$ cat config.mk
export PLATFORM = asap7
export DESIGN_NAME = idma_init_pattern_gen
export DESIGN_NICKNAME = d
export VERILOG_FILES = /design/src/rtl/idma_init_pkg.sv /design/src/rtl/idma_init_lfsr.sv /design/src/rtl/idma_init_pattern_gen.sv
export SDC_FILE = /design/constraint.sdc
export NUM_CORES = 1
export LEC_CHECK = 0
export ABC_CLOCK_PERIOD_IN_PS = 365
export CAP_MARGIN = 20
export CORE_UTILIZATION = 65
export CORNER = TC
export CTS_BUF_LIST = BUFx2_ASAP7_75t_R BUFx4_ASAP7_75t_R BUFx8_ASAP7_75t_R
export CTS_CLUSTER_DIAMETER = 30
export DETAILED_ROUTE_END_ITERATION = 6
export DONT_BUFFER_PORTS = 1
export HOLD_SLACK_MARGIN = 6.0
export PLACE_DENSITY_LB_ADDON = 0.2
export SETUP_SLACK_MARGIN = 30.0
export SKIP_CTS_REPAIR_TIMING = 1
export SLEW_MARGIN = 10
export SYNTH_ARGS = -nofsm -noshare
export SYNTH_HDL_FRONTEND = slang
export SYNTH_SLANG_ARGS = --single-unit
$ cat constraint.sdc
# times in ps, capacitances in fF
create_clock -name clk_i -period 365 [get_ports clk_i]
set_input_delay 91.25 -clock clk_i [delete_from_list [all_inputs] [get_ports clk_i]]
set_output_delay 91.25 -clock clk_i [all_outputs]
set_load 0.5 [all_outputs]
$ cat src/rtl/idma_init_pkg.sv
// Shared types and constants for the iDMA INIT pattern sources.
// Mode encoding, LFSR taps and default-width request/response bundles.
package idma_init_pkg;

  typedef enum logic [1:0] {
    INIT_CONST = 2'd0,
    INIT_INCR  = 2'd1,
    INIT_LFSR  = 2'd2,
    INIT_ZERO  = 2'd3
  } init_mode_e;

  localparam logic [31:0] LfsrTaps = 32'h8020_0003;

  localparam int unsigned DefStrbWidth = 16;
  localparam int unsigned DefLenWidth  = 16;
  localparam int unsigned DefDataWidth = 8 * DefStrbWidth;

  typedef struct packed {
    init_mode_e                mode;
    logic [DefDataWidth-1:0]   seed;
    logic [DefLenWidth-1:0]    len;
  } init_req_t;

  typedef struct packed {
    logic [DefDataWidth-1:0]   data;
    logic                      last;
  } init_rsp_t;

  // An all-zero Galois state never leaves zero, so it is replaced by 1.
  function automatic logic [31:0] lfsr_seed(input logic [31:0] s);
    return (s == 32'h0) ? 32'h1 : s;
  endfunction

endpackage

$ cat src/rtl/idma_init_lfsr.sv
// 32-bit right-shifting Galois LFSR step.
// Shared by the INIT generator and other test-pattern sources.
module idma_init_lfsr
  import idma_init_pkg::*;
(
  input  logic [31:0] state_i,
  input  logic        en_i,
  output logic [31:0] state_o
);

  logic [31:0] w_next;

  assign w_next  = {1'b0, state_i[31:1]}
                 ^ (state_i[0] ? LfsrTaps : 32'h0);
  assign state_o = en_i ? w_next : state_i;

endmodule

$ cat src/rtl/idma_init_pattern_gen.sv
// iDMA INIT subordinate: one request in, a burst of generated beats out.
// Supports constant, incrementing-byte, LFSR and zero fill patterns.
module idma_init_pattern_gen
  import idma_init_pkg::*;
#(
  parameter  int unsigned StrbWidth = 16,
  parameter  int unsigned LenWidth  = 16,
  localparam int unsigned DataWidth = 8 * StrbWidth
) (
  input  logic                 clk_i,
  input  logic                 rst_i,
  input  logic                 req_valid_i,
  output logic                 req_ready_o,
  input  logic [1:0]           req_mode_i,
  input  logic [DataWidth-1:0] req_seed_i,
  input  logic [LenWidth-1:0]  req_len_i,
  output logic                 rsp_valid_o,
  input  logic                 rsp_ready_i,
  output logic [DataWidth-1:0] rsp_data_o,
  output logic                 rsp_last_o,
  output logic                 busy_o
);

  if ((StrbWidth % 4) != 0) begin : g_strb_chk
    $error("StrbWidth must be a multiple of 4");
  end

  typedef enum logic {
    S_IDLE,
    S_STREAM
  } state_e;

  state_e               r_state;
  init_mode_e           r_mode;
  logic [DataWidth-1:0] r_seed;
  logic [LenWidth-1:0]  r_len;
  logic [LenWidth-1:0]  r_cnt;
  logic [7:0]           r_base;
  logic [31:0]          r_lfsr;

  logic                 w_stream;
  logic                 w_last;
  logic                 w_req_hs;
  logic                 w_rsp_hs;
  logic [31:0]          w_lfsr_nxt;
  logic [DataWidth-1:0] w_data;

  assign w_stream = (r_state == S_STREAM);
  assign w_last   = (r_cnt == r_len);
  assign w_rsp_hs = w_stream & rsp_ready_i;

  // A new request may chain onto the final beat's handshake.
  assign req_ready_o = ~w_stream
                     | (rsp_ready_i & w_last);
  assign w_req_hs    = req_valid_i & req_ready_o;

  idma_init_lfsr u_lfsr (
    .state_i (r_lfsr),
    .en_i    (w_rsp_hs),
    .state_o (w_lfsr_nxt)
  );

  always_ff @(posedge clk_i) begin
    if (rst_i) begin
      r_state <= S_IDLE;
      r_mode  <= INIT_CONST;
      r_seed  <= '0;
      r_len   <= '0;
      r_cnt   <= '0;
      r_base  <= '0;
      r_lfsr  <= '0;
    end else if (w_req_hs) begin
      r_state <= S_STREAM;
      r_mode  <= init_mode_e'(req_mode_i);
      r_seed  <= req_seed_i;
      r_len   <= req_len_i;
      r_cnt   <= '0;
      r_base  <= req_seed_i[7:0];
      r_lfsr  <= lfsr_seed(req_seed_i[31:0]);
    end else if (w_rsp_hs) begin
      if (w_last) begin
        r_state <= S_IDLE;
      end else begin
        r_cnt  <= r_cnt + LenWidth'(1);
        r_base <= r_base + 8'(StrbWidth);
        r_lfsr <= w_lfsr_nxt;
      end
    end
  end

  always_comb begin
    w_data = '0;
    if (w_stream) begin
      unique case (r_mode)
        INIT_CONST: w_data = r_seed;
        INIT_INCR: begin
          for (int k = 0; k < int'(StrbWidth); k++) begin
            w_data[8*k +: 8] = r_base + 8'(k);
          end
        end
        INIT_LFSR:  w_data = {(DataWidth/32){r_lfsr}};
        INIT_ZERO:  w_data = '0;
        default:    w_data = '0;
      endcase
    end
  end

  assign rsp_valid_o = w_stream;
  assign busy_o      = w_stream;
  assign rsp_last_o  = w_stream & w_last;
  assign rsp_data_o  = w_data;

endmodule

==> flow_summary.yaml, run 1 <==
grt:
  grt_overflow: 0
  grt_util_all_layers_pct: 16.5
  grt_pass1_vias: 12100
  grt_max_degree: 99
  grt_pass1_wl_mm: 7.19
place:
  gp_congestion: 0.676
  port-buffer-count: 0
  dp.cells: 1519
  post-place-ws_ps: 19.7
  hpwl_mm: 3.75
drt:
  vias: 16600
  drcViolationCount: 0
  wl_per_cell_um: 3.27
  ant_nets: 0
  wl_mm: 6.06
  initialDrtViolationCount: 576
  viasPerCell: 8.95
  first_pass_iters: 4
timing:
  min_period_over_period_pct: 125
  period_needed_ps: 455
  grt_setup_unrepaired: "true"
  setup_ws_ps: -89.8
  slew_headroom_pct: 62.9
  fin_worst_skew_ps: 6.98
  setup-tns-final_ps: -8774
  slew_viol_final: 0
  worst_slew_pin_slew_ps: 119
  setup_viol: 130
  hold_viol: 0
  hold-worst-slack_ps: 9.20
  max_freq_mhz: 2200
die:
  core_um2: 276
  io_pins: 282
  die_area_um2: 352
  start_util_pct: 66.3
  fp.dieH_um: 18.8
  row_count: 61
  die_w_um: 18.8
worst_setup_path:
  critPathMaxFanout: 9
  arrival_ps: 364
  r2r_cells: 9
  reg2reg_from: "r_len[9]"
  worstSetupPathType: "flip-flop to output port"
  r2r-end: "r_lfsr[7]"
  endpoint_kind: "output port"
  required_ps: 274
  critical-path-max-stage-delay_ps: 64
  critPathCapture: "rsp_data_o[21]"
  crit_chain: "BUFx6f, OR4x1, AND2x2, OR3x1, OA21x2, OA22x2, NOR2x1"
  r2r_slack_ps: 7
  startpoint: "r_base[4]"
  crit_slowest_cell: "DFFHQNx1"
  startpoint_type: "flip-flop"
power_and_ir_drop:
  powerDensity_nw_per_um2: 8770
  seqPwrFrac_pct: 39.2
  power_frac_clock_pct: 28.2
  sw_frac_of_total_pct: 30.2
  switchingPower_w: 0.000597
  cellInternalPower_w: 0.00138
  pwr-share-comb_pct: 32.6
  power.total_w: 0.00198
  p_leak_nw: 226
  ir_drop_uv: 5370
cells_and_area:
  drive_gt1_share_pct: 53.9
  n_fill_cell: 1102
  area_growth_pct: 23.3
  insertedDiodeCount: 0
  finish.net_count: 1866
  final_cells: 1856
clock_tree:
  clkSinkCount: 203
  htreeDepth: 1
  path_clk_slew_ps: 16
  cts_buffer_depth: 3
  clk_latency_ps: 101
  cts_root_buffer: "BUFx4"
  cts_buffers: 25
  cts_tree: "built"
logic_synthesis:
  syn_avg_cell_area_um2: 0.125
  yosysSeqAreaShare_pct: 32.4
  synth_nets: 1613
  yosys.area.top_type: "DFFHQNx1"
  synthCells: 1463
  synth.area.top_cells: "DFFHQNx1, OA211x2, NAND2x1"
  async_flop_share_pct: 0
  ys_ff_latch: 203
  yosysUniqueCellTypes: 30
  netlist_top_cells_count: "DFFHQNx1, OA211x2, NAND2x1"
  synthFlopType: "DFFHQNx1"
  synth_most_common_cell: "DFFHQNx1"
  yosysTopAreaCellShare_pct: 32.4
  synth_warnings: 1
  syn_area_um2: 183
run:
  cap_violations: 0
outcome:
  status: "finished, violations left"
  violations: "setup timing"
worst_hold_path:
  holdCritPathClass: "input port to flip-flop"
## flip-flops by register name, summed over array words and instances, names as in the netlist
| signal | flops |
|---|---|
| busy_o | 1 |
| r_lfsr | 32 |
| r_len | 16 |
| r_seed | 128 |
| r_mode | 2 |
| r_cnt | 16 |
| r_base | 8 |
## worst min-delay path by stage
stage / start / endpoint / slack [ps] / cells after the start
after global placement: r_seed[1] / r_seed[1] / 53 / 1
after detailed placement: r_seed[1] / r_seed[1] / 54 / 1
after global routing: req_valid_i / busy_o / 6 / 3
after CTS: rst_i / busy_o / -20 / 1
final: req_valid_i / busy_o / 9 / 3
after floorplan: r_seed[0] / r_seed[0] / 51 / 1
## cell type report
class / instances / area, µm² / area share [%]
clock buffers: 42 / 6.11 / 2.71
clock inverters: 3 / 0.233 / 0.103
inverters: 62 / 2.90 / 1.29
multi-input cells: 1060 / 112 / 49.5
flip-flops and latches: 203 / 59.3 / 26.3
well taps: 122 / 3.56 / 1.58
repair buffers: 364 / 41.7 / 18.5
## critical path, delay by kind of cell, from the launching register on
kind                   cells  cell delay (ps)
DFF                        1               64
buffers and inverters      1               30
and+or+nand+nor            4              120
AOI/OAI and AO/OA          2               44
## cell families (layout without fill, tap and decap cells)
kind of cell | after synthesis | count (layout) | share of synthesized area (%)
AO/OA/AOI/OAI | 521 | 521 | 30.9
buffers and inverters | 204 | 471 | 8.70
AND/OR/NAND/NOR | 481 | 485 | 23.3
flip-flops | 203 | 203 | 32.4
XOR/XNOR | 54 | 54 | 4.73
## metal layers
metal	up-vias	routed length (µm)	track usage, %	share of wire [%]
M1	5661	-	-	-
M2	8474	1690	37.1	28
M3	2089	2780	31.8	46
M4	370	1190	7.36	20
M5	12	378	5.14	6.2
M6	4	10	0	0.17
M7	-	9	0	0.15
## layout by cell type, fill, tap and decap left out, drive strengths merged
cell type and count:
AO32 35, OR5 7, NOR2 116, INV 65, NAND2 181, OA31 1
AOI21 26, OR2 21, BUF 406, OR3 58, AND4 1, OA211 179
AND3 54, DFFHQN 203, XOR2 18, AND2 33, OR4 12, AO21 100
OA21 148, AOI211 1, AO211 4, OA22 6, AND5 2, XNOR2 36
OA222 1, OAI21 20
## power groups by stage
| stage | sequential [W] | clock (W) | combinational [W] |
|---|---|---|---|
| after floorplan | 0.000778 | 0 | 0.000426 |
| after global placement | 0.000790 | 0 | 0.000462 |
| after detailed placement | 0.000791 | 0 | 0.000465 |
| after CTS | 0.000771 | 0.000551 | 0.000467 |
| after global routing | 0.000777 | 0.000575 | 0.000657 |
| final | 0.000776 | 0.000557 | 0.000646 |
## per-stage QoR
| step | utilization (%) | area (µm²) |
|---|---|---|
| after floorplan | - | 183 |
| after detailed placement | 66.0 | 182 |
| final | 81.8 | 226 |
| after global routing | 81.8 | 226 |
| after CTS | 68.3 | 188 |
| after global placement | 66.0 | 182 |
Note: power is estimated with default switching activity, not from simulation.
==> inputs of run 2 (changes only) <==
--- a/config.mk
+++ b/config.mk
@@ -5,7 +5,7 @@
 export SDC_FILE = /design/constraint.sdc
 export NUM_CORES = 1
 export LEC_CHECK = 0
-export ABC_CLOCK_PERIOD_IN_PS = 365
+export ABC_CLOCK_PERIOD_IN_PS = 545
 export CAP_MARGIN = 20
 export CORE_UTILIZATION = 65
 export CORNER = TC
==> constraint.sdc (replaced) <==
# times in ps, capacitances in fF
create_clock -name clk_i -period 545 [get_ports clk_i]
set_input_delay 136.25 -clock clk_i [delete_from_list [all_inputs] [get_ports clk_i]]
set_output_delay 136.25 -clock clk_i [all_outputs]
set_load 0.5 [all_outputs]
==> flow_summary.yaml, run 2 (synthesis gave the netlist of run 1 again) <==
drt:
  initialDrtViolationCount: 596
  drcViolationCount: 0
  wl_m3_mm: 2.32
  vias: 14300
  drt-m2-wl_mm: 1.57
  ant_nets: 0
  first_pass_iters: 4
  viasPerCell: 9.29
  wl_mm: 5.14
  wl_per_cell_um: 3.34
  wl_m4_um: 917
outcome:
  status: "completed"
clock_tree:
  cts_buffer_depth: 3
  cts_tree: "built"
  cts_root_buffer: "BUFx4"
  path_clk_slew_ps: 15
  clk_latency_ps: 99
  clkSinkCount: 203
  cts_buffers: 25
  htreeDepth: 1
power_and_ir_drop:
  powerDensity_nw_per_um2: 6430
  power.total_w: 0.00120
  ir_drop_uv: 2630
  p_leak_nw: 164
cells_and_area:
  seq_area_um2: 59.3
  drive_gt1_share_pct: 39.5
  final_core_util_pct: 67.4
  mostFrequentLayoutCell: "DFFHQNx1"
  n_fill_cell: 1485
  regMostFlops: "r_seed"
  insertedDiodeCount: 0
  finish.net_count: 1548
  final_area_um2: 186
  multiInputGateArea_um2: 108
  area_growth_pct: 1.67
  final_cell_mix: "DFFHQNx1, OA211x2, NAND2x1, OA21x2, NOR2x1"
  reg_top3: "r_seed (128), r_lfsr (32)"
  largest_reg_flops: 128
place:
  gp_congestion: 0.664
  placed_cell_area_um2: 177
  port-buffer-count: 0
  hpwl_mm: 3.69
worst_setup_path:
  worstSetupPathType: "flip-flop to output port"
  critPathMaxFanout: 77
  cp_common_cell: "OA21x2"
  critical-path-max-stage-delay_ps: 67
  required_ps: 409
  crit_chain: "BUFx16f, NAND2x2, BUFx12f, AO21x1, OA21x2, OA21x2, NOR2x1"
  crit_slowest_cell: "DFFHQNx2"
  arrival_ps: 374
  startpoint_type: "flip-flop"
  endpoint_kind: "output port"
timing:
  setup-tns-final_ps: 0
  slew_headroom_pct: 24.7
  grt_setup_unrepaired: "true"
  max_freq_mhz: 1960
  period_needed_ps: 510
  setup_viol: 0
  hold_viol: 0
  worst_slew_pin_slew_ps: 241
  min_period_over_period_pct: 93.7
  fin_worst_skew_ps: 8.26
  slew_viol_final: 0
worst_hold_path:
  holdCritPathClass: "input port to flip-flop"
die:
  row_count: 61
  fp.dieH_um: 18.8
  die_area_um2: 352
  die_w_um: 18.8
  io_pins: 282
  start_util_pct: 66.3
  core_um2: 276
grt:
  grt_max_degree: 97
  grt_pass1_wl_mm: 7.25
  grt_pass1_vias: 12200
  grt_overflow: 0
  grt_util_all_layers_pct: 16.8
run:
  cap_violations: 0
## run 2: stage by stage
stage,setup slack [ps],hold WS [ps],std cells
finish,34.6,27.7,1538
CTS,-14.2,26.0,1518
floorplan,151,51.2,1463
global placement,95.1,53.6,1473
detailed placement,90.7,53.6,1473
global route,26.1,21.8,1538
## run 2: worst max-delay path: cells and delay by family (launching register included)
| kind | cells | cell delay [ps] |
|---|---|---|
| simple gates | 2 | 42 |
| buf+inv | 2 | 61 |
| flops | 1 | 67 |
| compound gates | 3 | 78 |
## run 2: per-layer routing
metal / global-route usage (%) / vias up
M5: 5.83 / 2
M4: 7.27 / 288
M6: 0 / 0
M1: - / 5020
M2: 37.5 / 7448
M3: 32.0 / 1530
M7: 0 / -
## run 2: worst paths after layout
check,start,endpoint,slack [ps],cells after the start
min,rst_i,busy_o,28,1
max,r_mode[1],rsp_data_o[42],35,7
max reg2reg,r_cnt[0],r_seed[74],76,7
min reg2reg,r_seed[2],r_seed[2],54,1
## run 2: area by class of cell
class / instances / share of cell area (%)
Tap cell: 122 / 1.91
Timing Repair Buffer: 50 / 3.15
Clock buffer: 42 / 3.23
Multi-Input combinational cell: 1056 / 58.2
Clock inverter: 3 / 0.110
Inverter: 62 / 1.51
Sequential cell: 203 / 31.9
## run 2: where the power goes
part           total (W)  leakage (nW)  switching [W]  internal (W)
clock           0.000365          8.00       0.000161      0.000203
sequential      0.000518          46.2      0.0000321      0.000486
combinational   0.000314           110       0.000163      0.000151
==> inputs of run 3 (changes only) <==
--- a/config.mk
+++ b/config.mk
@@ -6,13 +6,13 @@
 export NUM_CORES = 1
 export LEC_CHECK = 0
 export ABC_CLOCK_PERIOD_IN_PS = 545
+export BUFFER_PORTS_ARGS = -buffer_cell BUFx2_ASAP7_75t_R
 export CAP_MARGIN = 20
-export CORE_UTILIZATION = 65
+export CORE_UTILIZATION = 40
 export CORNER = TC
 export CTS_BUF_LIST = BUFx2_ASAP7_75t_R BUFx4_ASAP7_75t_R BUFx8_ASAP7_75t_R
 export CTS_CLUSTER_DIAMETER = 30
 export DETAILED_ROUTE_END_ITERATION = 6
-export DONT_BUFFER_PORTS = 1
 export HOLD_SLACK_MARGIN = 6.0
 export PLACE_DENSITY_LB_ADDON = 0.2
 export SETUP_SLACK_MARGIN = 30.0
==> flow_summary.yaml, run 3 (synthesis gave the netlist of run 1 again) <==
outcome:
  status: "completed"
clock_tree:
  cts_root_buffer: "BUFx8"
  cts_buffers: 26
  clk_latency_ps: 84
  htreeDepth: 1
  cts_tree: "built"
  cts_buffer_depth: 3
  path_clk_slew_ps: 16
  clkSinkCount: 203
timing:
  max_freq_mhz: 1950
  grt_setup_unrepaired: "true"
  fin_worst_skew_ps: 5.24
  setup_viol: 0
  setup-tns-final_ps: 0
  slew_headroom_pct: 29.1
  setup_ws_ps: 32.9
  min_period_over_period_pct: 94.0
  period_needed_ps: 512
  slew_viol_final: 0
  worst_slew_pin_slew_ps: 227
  hold_viol: 0
grt:
  grt_pass1_vias: 13400
  grt_overflow: 0
  grt_max_degree: 105
  grt_pass1_wl_mm: 8.45
  grt_util_all_layers_pct: 12.5
power_and_ir_drop:
  powerDensity_nw_per_um2: 6170
  ir_drop_uv: 2190
  p_leak_nw: 192
place:
  port-buffer-count: 281
  post-place-ws_ps: 87.5
  gp_congestion: 0.620
  hpwl_mm: 4.36
worst_setup_path:
  startpoint: "r_base[2]"
  r2r_cells: 7
  worstSetupPathType: "flip-flop to output port"
  reg2reg_from: "r_cnt[11]"
  critPathMaxFanout: 7
  r2r_slack_ps: 99
  crit_chain: "BUFx6f, OR3x2, AO21x1, OR3x1, XNOR2x2, OA21x2, NOR2x1, BUFx2"
  endpoint_kind: "output port"
  critPathCapture: "rsp_data_o[79]"
  critical-path-max-stage-delay_ps: 63
  arrival_ps: 376
  r2r-end: "r_seed[80]"
  required_ps: 409
  startpoint_type: "flip-flop"
  crit_slowest_cell: "DFFHQNx2"
drt:
  viasPerCell: 8.31
  wl_mm: 6.06
  wl_m4_um: 769
  ant_nets: 0
  initialDrtViolationCount: 336
  first_pass_iters: 5
  top_layer_used: "M5"
  vias: 15500
  drcViolationCount: 0
  wl_per_cell_um: 3.25
  drt-m2-wl_mm: 2.26
  wl_m3_mm: 2.74
cells_and_area:
  area_growth_pct: 14.3
  multiInputGateArea_um2: 108
  insertedDiodeCount: 0
  reg_top3: "r_seed (128), r_lfsr (32)"
  final_core_util_pct: 46.6
  finish.net_count: 1836
  mostFrequentLayoutCell: "BUFx2"
  final_cell_mix: "BUFx2, DFFHQNx1, OA211x2, NAND2x1, OA21x2"
  seq_area_um2: 59.3
  drive_gt1_share_pct: 49.9
  n_fill_cell: 2418
  largest_reg_flops: 128
  regMostFlops: "r_seed"
die:
  start_util_pct: 40.7
  row_count: 78
  die_area_um2: 547
  io_pins: 282
  core_um2: 449
  fp.dieH_um: 23.4
  die_w_um: 23.4
run:
  cap_violations: 0
worst_hold_path:
  holdCritPathClass: "flip-flop to flip-flop"
-- run 3: cell types whose count changed in the layout (fill, tap and decap cells not counted), sizes merged --
| cell | previous run | this run |
|---|---|---|
| BUF | 92 | 377 |
| INV | 65 | 70 |
-- run 3: how the worst min path moves through the flow --
stage,to,startpoint,slack (ps),cells past startpoint
after floorplan,r_seed[0],r_seed[0],51,1
after global placement,r_seed[2],r_seed[2],54,1
after detailed placement,r_seed[2],r_seed[2],54,1
after CTS,r_seed[2],r_seed[2],54,1
after global routing,r_seed[1],r_seed[1],56,1
final,r_seed[1],r_seed[1],54,1
-- run 3: final cells by class --
cell class                 instances  area share (%)
clock buffer                      40            3.20
clock inverter                     8           0.244
inverter                          62            1.34
multi-input combinational       1056            51.7
sequential                       203            28.4
tap                              156            2.18
timing repair buffer             337            12.9
-- run 3: worst max-delay path: cells and delay by family, from the launching register on --
family	cells	cell delay (ps)
buffers and inverters	2	50
flip-flops	1	63
AND/OR/NAND/NOR	3	92
AO/OA/AOI/OAI	2	53
XOR/XNOR	1	32
-- run 3: power by group --
group | internal (W) | switching [W]
Sequential | 0.000486 | 0.0000302
Combinational | 0.000181 | 0.000182
Clock | 0.000238 | 0.000173
Total | 0.000905 | 0.000385
-- run 3: per-layer routing --
metal / global-route usage [%] / up-vias
M1: - / 5598
M2: 29.4 / 8398
M3: 23.4 / 1236
M4: 4.58 / 237
M5: 4.06 / 0
M6: 0 / 0
M7: 0 / -
-- run 3: stage by stage --
step	power (W)	area [µm²]	hold WS, ps	std cells
2_1_floorplan	0.000806	183	51.2	1463
4_1_cts	0.00128	206	53.8	1839
3_5_place_dp	0.000876	198	53.6	1791
3_3_place_gp	0.000875	198	53.8	1791
6_report	0.00129	209	54.0	1862
5_1_grt	0.00132	209	56.3	1862
